--- src/rtl/wb_timer.sv ---
// rtl/wb_timer.sv - Wishbone machine timer (mtime/mtimecmp) and software-interrupt peripheral
// Optional mtime-hi snapshot register enabled by WB_TIMER_SNAPSHOT_EN.
module wb_timer #(
    parameter int unsigned PRESCALE       = 1,
    parameter logic [63:0] MTIMECMP_RESET = 64'hFFFF_FFFF_FFFF_FFFF
) (
    input  logic        clk,
    input  logic        rst,
    input  logic        wb_cyc,
    input  logic        wb_stb,
    input  logic        wb_wr_en,
    input  logic [31:0] wb_addr,
    input  logic [31:0] wb_wr_data,
    input  logic [3:0]  wb_wr_sel,
    output logic        wb_ack,
    output logic        wb_stall,
    output logic [31:0] wb_rd_data,
    output logic        timer_interrupt,
    output logic        software_interrupt
);

    localparam int CW = (PRESCALE > 1) ? $clog2(PRESCALE) : 1;
    localparam logic [CW-1:0] PS_LAST = CW'(PRESCALE - 1);

    logic [CW-1:0] ps_cnt;
    logic          tick;
    logic [63:0]   mtime;
    logic [63:0]   mtime_next;
    logic [63:0]   mtimecmp;
    logic          msip;
    logic          ack_q;
    logic [31:0]   rd_q;
    logic [31:0]   rd_val;
    logic          accept;
    logic          wr_acc;
    logic          rd_acc;
    logic [2:0]    word;
    logic          unused_addr_bits;

    function automatic logic [31:0] merge_bytes(input logic [31:0] old_val,
                                                input logic [31:0] new_val,
                                                input logic [3:0]  be);
        logic [31:0] r;
        r = old_val;
        for (int i = 0; i < 4; i++) begin
            if (be[i]) r[i*8 +: 8] = new_val[i*8 +: 8];
        end
        return r;
    endfunction

    assign accept           = wb_cyc & wb_stb;
    assign wr_acc           = accept & wb_wr_en;
    assign rd_acc           = accept & ~wb_wr_en;
    assign word             = wb_addr[4:2];
    assign tick             = (ps_cnt == PS_LAST);
    assign unused_addr_bits = ^{wb_addr[31:5], wb_addr[1:0]};

`ifdef WB_TIMER_SNAPSHOT_EN
    logic [31:0] mtime_hi_shadow;

    always_ff @(posedge clk or posedge rst) begin
        if (rst) begin
            mtime_hi_shadow <= '0;
        end else if (rd_acc && word == 3'd3) begin
            mtime_hi_shadow <= mtime[63:32];
        end else if (wr_acc && word == 3'd4) begin
            mtime_hi_shadow <= merge_bytes(mtime_hi_shadow, wb_wr_data, wb_wr_sel);
        end
    end
`endif

    always_comb begin
        rd_val = '0;
        case (word)
            3'd0: rd_val = {31'b0, msip};
            3'd1: rd_val = mtimecmp[31:0];
            3'd2: rd_val = mtimecmp[63:32];
            3'd3: rd_val = mtime[31:0];
`ifdef WB_TIMER_SNAPSHOT_EN
            3'd4: rd_val = mtime_hi_shadow;
`else
            3'd4: rd_val = mtime[63:32];
`endif
            default: rd_val = '0;
        endcase
    end

    // A bus write to one mtime word overrides the tick for that word and
    // blocks the carry into the other one.
    always_comb begin
        mtime_next = tick ? mtime + 64'd1 : mtime;
        if (wr_acc && (|wb_wr_sel)) begin
            if (word == 3'd3) begin
                mtime_next = {mtime[63:32], merge_bytes(mtime[31:0], wb_wr_data, wb_wr_sel)};
            end else if (word == 3'd4) begin
                mtime_next = {merge_bytes(mtime[63:32], wb_wr_data, wb_wr_sel), mtime[31:0]};
            end
        end
    end

    always_ff @(posedge clk or posedge rst) begin
        if (rst) begin
            ps_cnt             <= '0;
            mtime              <= '0;
            mtimecmp           <= MTIMECMP_RESET;
            msip               <= 1'b0;
            ack_q              <= 1'b0;
            rd_q               <= '0;
            timer_interrupt    <= 1'b0;
            software_interrupt <= 1'b0;
        end else begin
            ps_cnt             <= tick ? '0 : ps_cnt + 1'b1;
            mtime              <= mtime_next;
            ack_q              <= accept;
            rd_q               <= rd_acc ? rd_val : '0;
            timer_interrupt    <= (mtime >= mtimecmp);
            software_interrupt <= msip;
            if (wr_acc) begin
                case (word)
                    3'd0: if (wb_wr_sel[0]) msip <= wb_wr_data[0];
                    3'd1: mtimecmp[31:0]  <= merge_bytes(mtimecmp[31:0], wb_wr_data, wb_wr_sel);
                    3'd2: mtimecmp[63:32] <= merge_bytes(mtimecmp[63:32], wb_wr_data, wb_wr_sel);
                    default: ;
                endcase
            end
        end
    end

    // The master may abandon the cycle; a pending ack is then suppressed.
    assign wb_ack     = ack_q & wb_cyc;
    assign wb_rd_data = wb_ack ? rd_q : '0;
    assign wb_stall   = 1'b0;

endmodule

--- config.mk ---
export PLATFORM = asap7
export DESIGN_NAME = wb_timer
export DESIGN_NICKNAME = d
export VERILOG_FILES = /design/src/rtl/wb_timer.sv
export SDC_FILE = /design/constraint.sdc
export NUM_CORES = 1
export LEC_CHECK = 0
export ABC_AREA = 1
export BUFFER_PORTS_ARGS = -buffer_cell BUFx4_ASAP7_75t_R
export CELL_PAD_IN_SITES_DETAIL_PLACEMENT = 0
export CELL_PAD_IN_SITES_GLOBAL_PLACEMENT = 2
export CORE_MARGIN = 1
export CORE_UTILIZATION = 36
export CORNER = BC
export CTS_CLUSTER_DIAMETER = 10
export DETAILED_ROUTE_END_ITERATION = 10
export PLACE_DENSITY_LB_ADDON = 0.1
export SYNTH_ARGS = -nofsm -noshare
export SYNTH_HDL_FRONTEND = slang
export SYNTH_SLANG_ARGS = --single-unit
--- constraint.sdc ---
# times in ps, capacitances in fF
create_clock -name clk -period 556 [get_ports clk]
set_input_delay 55.6 -clock clk [delete_from_list [all_inputs] [get_ports clk]]
set_output_delay 55.6 -clock clk [all_outputs]
set_load 5 [all_outputs]
--- asap7_excerpts/config.mk ---
# From asap7/config.mk (excerpt)
# A value set with ?= is a default, which the design's own settings replace.
export DONT_USE_CELLS          = *x1p*_ASAP7* *xp*_ASAP7*
export DONT_USE_CELLS          += SDF* ICG*
export PLACE_DENSITY ?= 0.60
export MIN_ROUTING_LAYER       ?= M2
export MIN_CLK_ROUTING_LAYER   ?= M4
export MAX_ROUTING_LAYER       ?= M7
--- asap7_excerpts/tech.lef ---
# From asap7/lef/asap7_tech_1x_201209.lef (excerpt)
LAYER M2
  TYPE ROUTING ;
  DIRECTION HORIZONTAL ;
  WIDTH 0.018 ;
  PITCH 0.045 0.036 ;
END M2
LAYER M3
  TYPE ROUTING ;
  DIRECTION VERTICAL ;
  PITCH 0.036 ;
  WIDTH 0.018 ;
END M3
LAYER M4
  TYPE ROUTING ;
  DIRECTION HORIZONTAL ;
  PITCH 0.048 ;
  WIDTH 0.024 ;
END M4
LAYER M5
  TYPE ROUTING ;
  DIRECTION VERTICAL ;
  PITCH 0.048 ;
  WIDTH 0.024 ;
END M5
LAYER M6
  TYPE ROUTING ;
  DIRECTION HORIZONTAL ;
  PITCH 0.064 ;
  WIDTH 0.032 ;
END M6
LAYER M7
  TYPE ROUTING ;
  DIRECTION VERTICAL ;
  PITCH 0.064 ;
  WIDTH 0.032 ;
  TYPE ROUTING ;
  DIRECTION VERTICAL ;
END M7
# From asap7/lef/asap7sc7p5t_28_R_1x_220121a.lef (excerpt)
SITE asap7sc7p5t
  CLASS CORE ;
  SIZE 0.054 BY 0.270 ;
END asap7sc7p5t
--- asap7_excerpts/setRC.tcl ---
# From asap7/setRC.tcl (excerpt)
# kohm/um and fF/um, for estimates until the routed wires are extracted.
set_layer_rc -layer M2 -resistance 4.62311E-02 -capacitance 1.84542E-01
set_layer_rc -layer M3 -resistance 3.63251E-02 -capacitance 1.53955E-01
set_layer_rc -layer M4 -resistance 2.03083E-02 -capacitance 1.89434E-01
set_layer_rc -layer M5 -resistance 1.93005E-02 -capacitance 1.71593E-01
set_layer_rc -layer M6 -resistance 1.18619E-02 -capacitance 1.76146E-01
set_layer_rc -layer M7 -resistance 1.25311E-02 -capacitance 1.47030E-01
set_wire_rc -signal -resistance 3.23151E-02 -capacitance 1.73323E-01
set_wire_rc -clock -resistance 5.13971E-02 -capacitance 1.44549E-01
--- asap7_excerpts/cells.lib ---
/* An excerpt, not the whole library; the values are those that the flow read. It holds, for a
   selection of cell families, the type with the most instances after synthesis. Some cells of the
   worst setup path after synthesis are included. Delay tables are given for some arcs of that path,
   cut to the rows and columns near its slews and loads. All files have the units and conditions of
   the first. Other cells, attributes and tables are omitted. */
/* asap7/lib/NLDM/asap7sc7p5t_INVBUF_RVT_FF_nldm_220122.lib.gz */
library (asap7sc7p5t_INVBUF_RVT_FF_nldm_211120) {
  delay_model : table_lookup;
  capacitive_load_unit (1,ff);
  leakage_power_unit : "1pW";
  time_unit : "1ps";
  voltage_unit : "1V";
  nom_temperature : 0;
  nom_voltage : 0.77;
  operating_conditions (PVT_0P77V_0C) {
    process : 1;
    temperature : 0;
    voltage : 0.77;
  }
  cell (INVx1_ASAP7_75t_R) {
    area : 0.04374;
    leakage_power () {
      value : 32.6162;
    }
    pin (Y) {
      direction : output;
      function : "!A";
    }
    pin (A) {
      direction : input;
      capacitance : 0.683716;
    }
  }
}
/* asap7/lib/NLDM/asap7sc7p5t_OA_RVT_FF_nldm_211120.lib.gz */
library (asap7sc7p5t_OA_RVT_FF_nldm_211120) {
  lu_table_template (delay_template_7x7_x1) {
    variable_1 : input_net_transition;
    variable_2 : total_output_net_capacitance;
  }
  cell (OAI21x1_ASAP7_75t_R) {
    area : 0.11664;
    pin (Y) {
      direction : output;
      function : "(!A1 * !A2) + (!B)";
      timing () {
        related_pin : "A2";
        timing_sense : negative_unate;
        timing_type : combinational;
        cell_rise (delay_template_7x7_x1) {
          index_1 ("10, 20");
          index_2 ("0.72, 1.44");
          values ( \
            "8.79694, 10.7015", \
            "10.6223, 12.7978" \
          );
        }
      }
    }
    pin (A1) {
      direction : input;
      capacitance : 1.23921;
    }
    pin (A2) {
      direction : input;
      capacitance : 1.07892;
    }
    pin (B) {
      direction : input;
      capacitance : 1.37889;
    }
  }
}
/* asap7/lib/NLDM/asap7sc7p5t_SIMPLE_RVT_FF_nldm_211120.lib.gz */
library (asap7sc7p5t_SIMPLE_RVT_FF_nldm_250407) {
  lu_table_template (delay_template_7x7) {
    variable_1 : input_net_transition;
    variable_2 : total_output_net_capacitance;
  }
  cell (NAND2x1_ASAP7_75t_R) {
    area : 0.08748;
    cell_leakage_power : 73.0228;
    leakage_power () {
      value : 73.0228;
    }
    pin (Y) {
      direction : output;
      function : "(!A) + (!B)";
    }
    pin (A) {
      direction : input;
      capacitance : 1.07898;
    }
    pin (B) {
      direction : input;
      capacitance : 1.08055;
    }
  }
  cell (NOR2x1_ASAP7_75t_R) {
    area : 0.08748;
    cell_leakage_power : 45.8729;
    leakage_power () {
      value : 45.8729;
    }
    pin (Y) {
      direction : output;
      function : "(!A * !B)";
    }
    pin (A) {
      direction : input;
      capacitance : 1.08944;
    }
    pin (B) {
      direction : input;
      capacitance : 1.10419;
    }
  }
  cell (NOR2x2_ASAP7_75t_R) {
    area : 0.1458;
    pin (Y) {
      direction : output;
      function : "(!A * !B)";
      timing () {
        related_pin : "A";
        timing_sense : negative_unate;
        timing_type : combinational;
        cell_fall (delay_template_7x7) {
          index_1 ("10, 20, 40, 80");
          index_2 ("1.44, 2.88, 5.76");
          values ( \
            "8.44666, 10.2645, 13.7471", \
            "10.7156, 13.02, 16.8879", \
            "13.7775, 16.8085, 21.8272", \
            "17.9366, 21.8517, 28.4557" \
          );
        }
      }
    }
    pin (A) {
      direction : input;
      capacitance : 2.10831;
    }
    pin (B) {
      direction : input;
      capacitance : 2.22658;
    }
  }
  cell (OR2x2_ASAP7_75t_R) {
    area : 0.08748;
    pin (Y) {
      direction : output;
      function : "(A) + (B)";
      timing () {
        related_pin : "B";
        timing_sense : positive_unate;
        timing_type : combinational;
        cell_rise (delay_template_7x7) {
          index_1 ("10, 20, 40");
          index_2 ("1.44, 2.88");
          values ( \
            "15.043, 17.3886", \
            "17.8193, 20.1622", \
            "21.6832, 24.0893" \
          );
        }
      }
    }
    pin (A) {
      direction : input;
      capacitance : 0.574119;
    }
    pin (B) {
      direction : input;
      capacitance : 0.572042;
    }
  }
}
/* asap7/lib/NLDM/asap7sc7p5t_SEQ_RVT_FF_nldm_220123.lib */
library (asap7sc7p5t_SEQ_RVT_FF_nldm_220123) {
  lu_table_template (delay_template_7x7) {
    variable_1 : input_net_transition;
    variable_2 : total_output_net_capacitance;
  }
  cell (DFFASRHQNx1_ASAP7_75t_R) {
    area : 0.37908;
    leakage_power () {
      value : 190.671;
    }
    pin (QN) {
      direction : output;
      function : "IQN";
      timing () {
        related_pin : "CLK";
        timing_sense : non_unate;
        timing_type : rising_edge;
        cell_rise (delay_template_7x7) {
          index_1 ("5, 10");
          index_2 ("1.44, 2.88, 5.76");
          values ( \
            "40.4758, 46.3054, 55.9834", \
            "42.001, 47.8334, 57.5094" \
          );
        }
      }
    }
    pin (CLK) {
      direction : input;
      capacitance : 0.503152;
    }
    pin (D) {
      direction : input;
      capacitance : 0.623429;
    }
    pin (RESETN) {
      direction : input;
      capacitance : 0.802909;
    }
    pin (SETN) {
      direction : input;
      capacitance : 1.16446;
    }
    ff (IQN,IQNN) {
      clear : "!SETN";
      clocked_on : "CLK";
      next_state : "!D";
      preset : "!RESETN";
    }
  }
}
Use of the excerpt's cells after synthesis
- instances and area (library cell ; count ; area (um2)):
    INVx1 ; 241 ; 10.541
    DFFASRHQNx1 ; 164 ; 62.169
    NOR2x1 ; 155 ; 13.559
    NAND2x1 ; 153 ; 13.384
    OAI21x1 ; 54 ; 6.299
    NOR2x2 ; 16 ; 2.333
    OR2x2 ; 4 ; 0.350
    other types (36) ; 714 ; 77.172
    total ; 1501 ; 185.808

Worst setup path after synthesis, arc by arc
Ideal clock, no wire load.
- kind: reg-to-reg
- launch clock arrival: 0.0 ps
- arc by arc (library cell ; timing arc ; transitions ; input transition (ps) ; fanout ; load capacitance (fF) ; arc delay (ps) ; output arrival (ps)):
    DFFASRHQNx1 ; CLK->QN ; rise->rise ; 0.0 ; 4 ; 4.56 ; 50.4 ; 50.4
    NOR2x2 ; B->Y ; rise->fall ; 37.0 ; 5 ; 8.87 ; 24.0 ; 74.4
    NAND2x2 ; B->Y ; fall->rise ; 30.8 ; 4 ; 4.42 ; 18.0 ; 92.4
    NOR2x2 ; A->Y ; rise->fall ; 21.4 ; 4 ; 4.54 ; 15.6 ; 107.9
    NAND2x2 ; B->Y ; fall->rise ; 18.4 ; 5 ; 6.87 ; 18.4 ; 126.3
    NOR3x2 ; A->Y ; rise->fall ; 28.5 ; 9 ; 11.94 ; 27.0 ; 153.3
    NAND3x2 ; A->Y ; fall->rise ; 39.2 ; 7 ; 6.68 ; 25.5 ; 178.8
    OR2x2 ; B->Y ; rise->rise ; 30.5 ; 1 ; 1.22 ; 19.5 ; 198.3
    AOI21x1 ; A1->Y ; rise->fall ; 7.9 ; 1 ; 1.08 ; 7.9 ; 206.2
    OAI21x1 ; A2->Y ; fall->rise ; 10.6 ; 1 ; 0.62 ; 8.6 ; 214.8
- data arrival time: 214.8 ps
- data required time: 541.0 ps
- path slack: 326.2 ps

==> qor.txt <==
======================================================================================
Run status                                                                complete, no violations
Drt total wl                                                                   5400 um
Startpoint type of the worst setup path                                   primary input
Slew Limit Headroom                                                              0.352
Post-route cell area                                                          207 um^2
Reported max-cap violation count                                                     0
Clock insertion delay at the later pin of the skew report                        65 ps
Resized Gates After CTS                                                              0
Most used flip-flop cell after synthesis                                   DFFASRHQNx1
Critical Path Stages                                                                 9
Weighted congestion reported at the end of routability-driven placement          0.570
Number of hold buffers added after cts                                               0
Wire length of the first global-routing pass                                   7800 um
Most common cell after layout, fill and taps aside                               INVx1
Area after detailed placement                                                 200 um^2
Count of TritonRoute iterations in the first routing pass                            4
Syn avg cell area                                                           0.124 um^2
Cell count after synthesis                                                       1,501
Estimated wirelength of the detail-placed design                               4040 um
Slew of the pin with the lowest slew margin                                     207 ps
Highest-delay cell along the critical path                                       INVx1
Initial core utilization                                                         0.366
Placed Cells                                                                     1,834
Routed via count                                                                14,000
Global-route usage over all layers                                               0.107
FF-to-FF Start                                                            mtime[3]$_DFFE_PP0P_
RSZ-0062 raised after global routing                                                no
Most frequent cells in the layout                                         240 x INVx1, 164 x DFFASRHQNx1, 164 x TIEHIx1
Fraction of layout instances using a drive strength above 1                      0.200
Classification of the worst-slack hold path                               primary input to flop
Worst clock skew                                                               7.23 ps
Asr flop ratio synth                                                              1.00
Arr. time, crit path                                                            394 ps
Sequential share of the synthesized area                                         0.335
Worst setup path class                                                    primary input to flop
Destination of the critical timing path                                   mtime[24]$_DFFE_PP0P_
Switching portion of total power                                                 0.391
Tmin final                                                                      346 ps
Clock sink total                                                                   164
Number of cells on the worst reg-to-reg path                                         9
Area overhead of the layout relative to synthesis                                11.5%
Cell taking the most area after synthesis                                  DFFASRHQNx1
Critical path peak fanout                                                           35
Register share of total power                                                    0.314
Vias per cell                                                                     7.52
Required time of the critical path                                              604 ps
Count of fill cells added during filler insertion                                2,763
Endpoints failing hold                                                               0
# IOs                                                                              109
Maximum number of pins on one net before global-route repair                        61
Distinct cell type count of the synthesized netlist                                 43
Count of antenna-violating nets left after detailed routing                          0
Synthesis warning total                                                              1
FF-to-FF End                                                              mtime[59]$_DFFE_PP0P_
Clock group share of total power                                                 0.309
Clock buffer count from CTS                                                         17
Part of the power in combinational logic                                         0.378
Worst-path cell chain                                                     BUFx4 > AND3x1 > NAND2x2 > NOR2x2 > INVx1 > OAI21x1 > INVx3 > OA21x2 > OAI22x1
Max Freq                                                                      2890 MHz
Max-slew violation count                                                             0
Total power density per cell area                                         8730 nW/um^2
# port buffers                                                                      78
Floorplan die height                                                           24.7 um
Total Negative Setup Slacks                                                       0 ps
Number of synthesized register bits                                                164
Clk buf depth                                                                        2
R2R setup slack                                                                 284 ps
Largest delay contributor family on the critical path                     buffers and inverters
Critical Path Source                                                            wb_cyc
Clock tree from TritonCTS                                                        built
Standard-cell rows                                                                  83
Internal power contribution                                                    1.10 mW
Netlist area before placement                                                 186 um^2
Diode insertion count for antenna repair                                             0
Area of the die                                                               611 um^2
Layout Cells excl Fill                                                           1,865
Width of the die                                                               24.7 um
Largest stage delay, worst path                                                  78 ps
Number of failing setup endpoints in the final timing report                         0
Post CTS Setup Buffer Count                                                          0
Core region area                                                              508 um^2
Overflow left after global routing                                                   0
Final period utilization                                                         0.623
Worst setup EP type                                                               flop
Final core utilization                                                           0.408
Via count of the first global-routing pass                                      12,400
LEAKAGE                                                                         109 nW
Worst-case hold slack                                                          10.2 ps
Share of the synthesized area in the top cell type                               0.335
Clock slew at the register clock pins of the worst setup and hold paths          14 ps
# H-tree levels                                                                      4
Violation count after the first detailed-routing iteration                         251
Clock Root Buffer                                                                BUFx8
Maximum vdd ir drop                                                            2.67 mV
Switching power                                                               0.708 mW
Cell types with the largest area share after synthesis                    DFFASRHQNx1 33%, NOR2x1 7.3%, NAND2x1 7.2%, AO21x1 7.0%, INVx1 5.7%
Detail-routed net length per standard cell                                     2.89 um
Total number of nets in the final design                                         1,760
Post-detailed-route DRC marker count                                                 0
Buffer and inverter count on the worst path                                          3
======================================================================================
==> tightest hold or removal path: stages <==
cell	delay, ps
BUFx4	17
AOI21x1	8
OAI22x1	6
==> synthesized netlist by cell type, types with 5 or more instances <==
library cell  count
INVx1           241
DFFASRHQNx1     164
NOR2x1          155
NAND2x1         153
AO21x1          149
AND3x1           83
AO22x1           67
BUFx2            61
OAI21x1          54
OA21x2           39
AOI21x1          37
AND2x2           33
OA211x2          32
AOI22x1          27
XNOR2x2          23
MAJx2            21
NOR2x2           16
OAI22x1          15
NAND2x2          14
NAND3x1          13
BUFx3            12
AND4x1           11
XOR2x2           11
OR4x1            10
INVx2             9
AO32x1            7
OA22x2            6
BUFx4f            5
==> sequential cells by signal, indices dropped and copies added (netlist names) <==
signal,count
mtime,64
mtimecmp,64
rd_q,32
ack_q,1
msip,1
software_interrupt,1
timer_interrupt,1
==> cells by family (layout without fill, tap and decap cells) <==
| family | count (synthesis) | count (layout) | share of synthesized area |
|---|---|---|---|
| flip-flops | 164 | 164 | 0.335 |
| AND/OR/NAND/NOR | 509 | 509 | 0.263 |
| buffers and inverters | 335 | 370 | 0.0967 |
| other | 2 | 165 | 0.000471 |
| XOR/XNOR | 36 | 36 | 0.0312 |
| AO/OA/AOI/OAI | 434 | 434 | 0.259 |
| adder cells (fa/ha/maj) | 21 | 21 | 0.0148 |
==> power groups by stage <==
stage                     logic (mW)  clock network, mW  registers (mW)
after floorplan                0.652                  0           0.517
after global placement         0.682                  0           0.573
after detailed placement       0.683                  0           0.573
after CTS                      0.685              0.568           0.567
after global routing           0.717              0.582           0.574
final                          0.683              0.558           0.568
==> stage by stage <==
| stage | worst slack (ps) | total power [mW] |
|---|---|---|
| after floorplan | 2.62 | 1.17 |
| after detailed placement | 159 | 1.26 |
| final | 210 | 1.81 |
| after CTS | 223 | 1.82 |
| after global placement | 161 | 1.26 |
| after global routing | 201 | 1.87 |
==> layer usage <==
metal	global-route usage	share of wire	wire (um)	vias up
M3	0.220	0.50	2690	573
M1	-	-	-	5149
M7	0	0	0	-
M2	0.259	0.43	2330	8220
M4	0.0230	0.055	295	76
M5	0.0189	0.015	81	0
M6	0	0	0	0
==> cell type report <==
type	count	area (um^2)	share of cell area
timing repair buffer	86	8.72	0.0421
clock buffer	30	7.25	0.0350
tap	166	4.84	0.0234
tie	165	7.22	0.0348
multi-input combinational	1000	106	0.510
clock inverter	1	0.0729	0.000352
sequential	164	62.2	0.300
inverter	253	11.3	0.0547
==> how the worst min path moves through the flow <==
stage	slack, ps	cells after the start	end	startpoint
after global placement	36	1	software_interrupt$_DFF_PP0_	msip$_DFFE_PP0P_
after global routing	7	3	mtime[11]$_DFFE_PP0P_	wb_wr_data[11]
final	10	3	mtime[11]$_DFFE_PP0P_	wb_wr_data[11]
after detailed placement	36	1	software_interrupt$_DFF_PP0_	msip$_DFFE_PP0P_
after CTS	7	2	mtimecmp[0]$_DFFE_PP1P_	wb_wr_data[0]
after floorplan	34	1	software_interrupt$_DFF_PP0_	msip$_DFFE_PP0P_
Note: power is estimated with default switching activity, not from simulation.
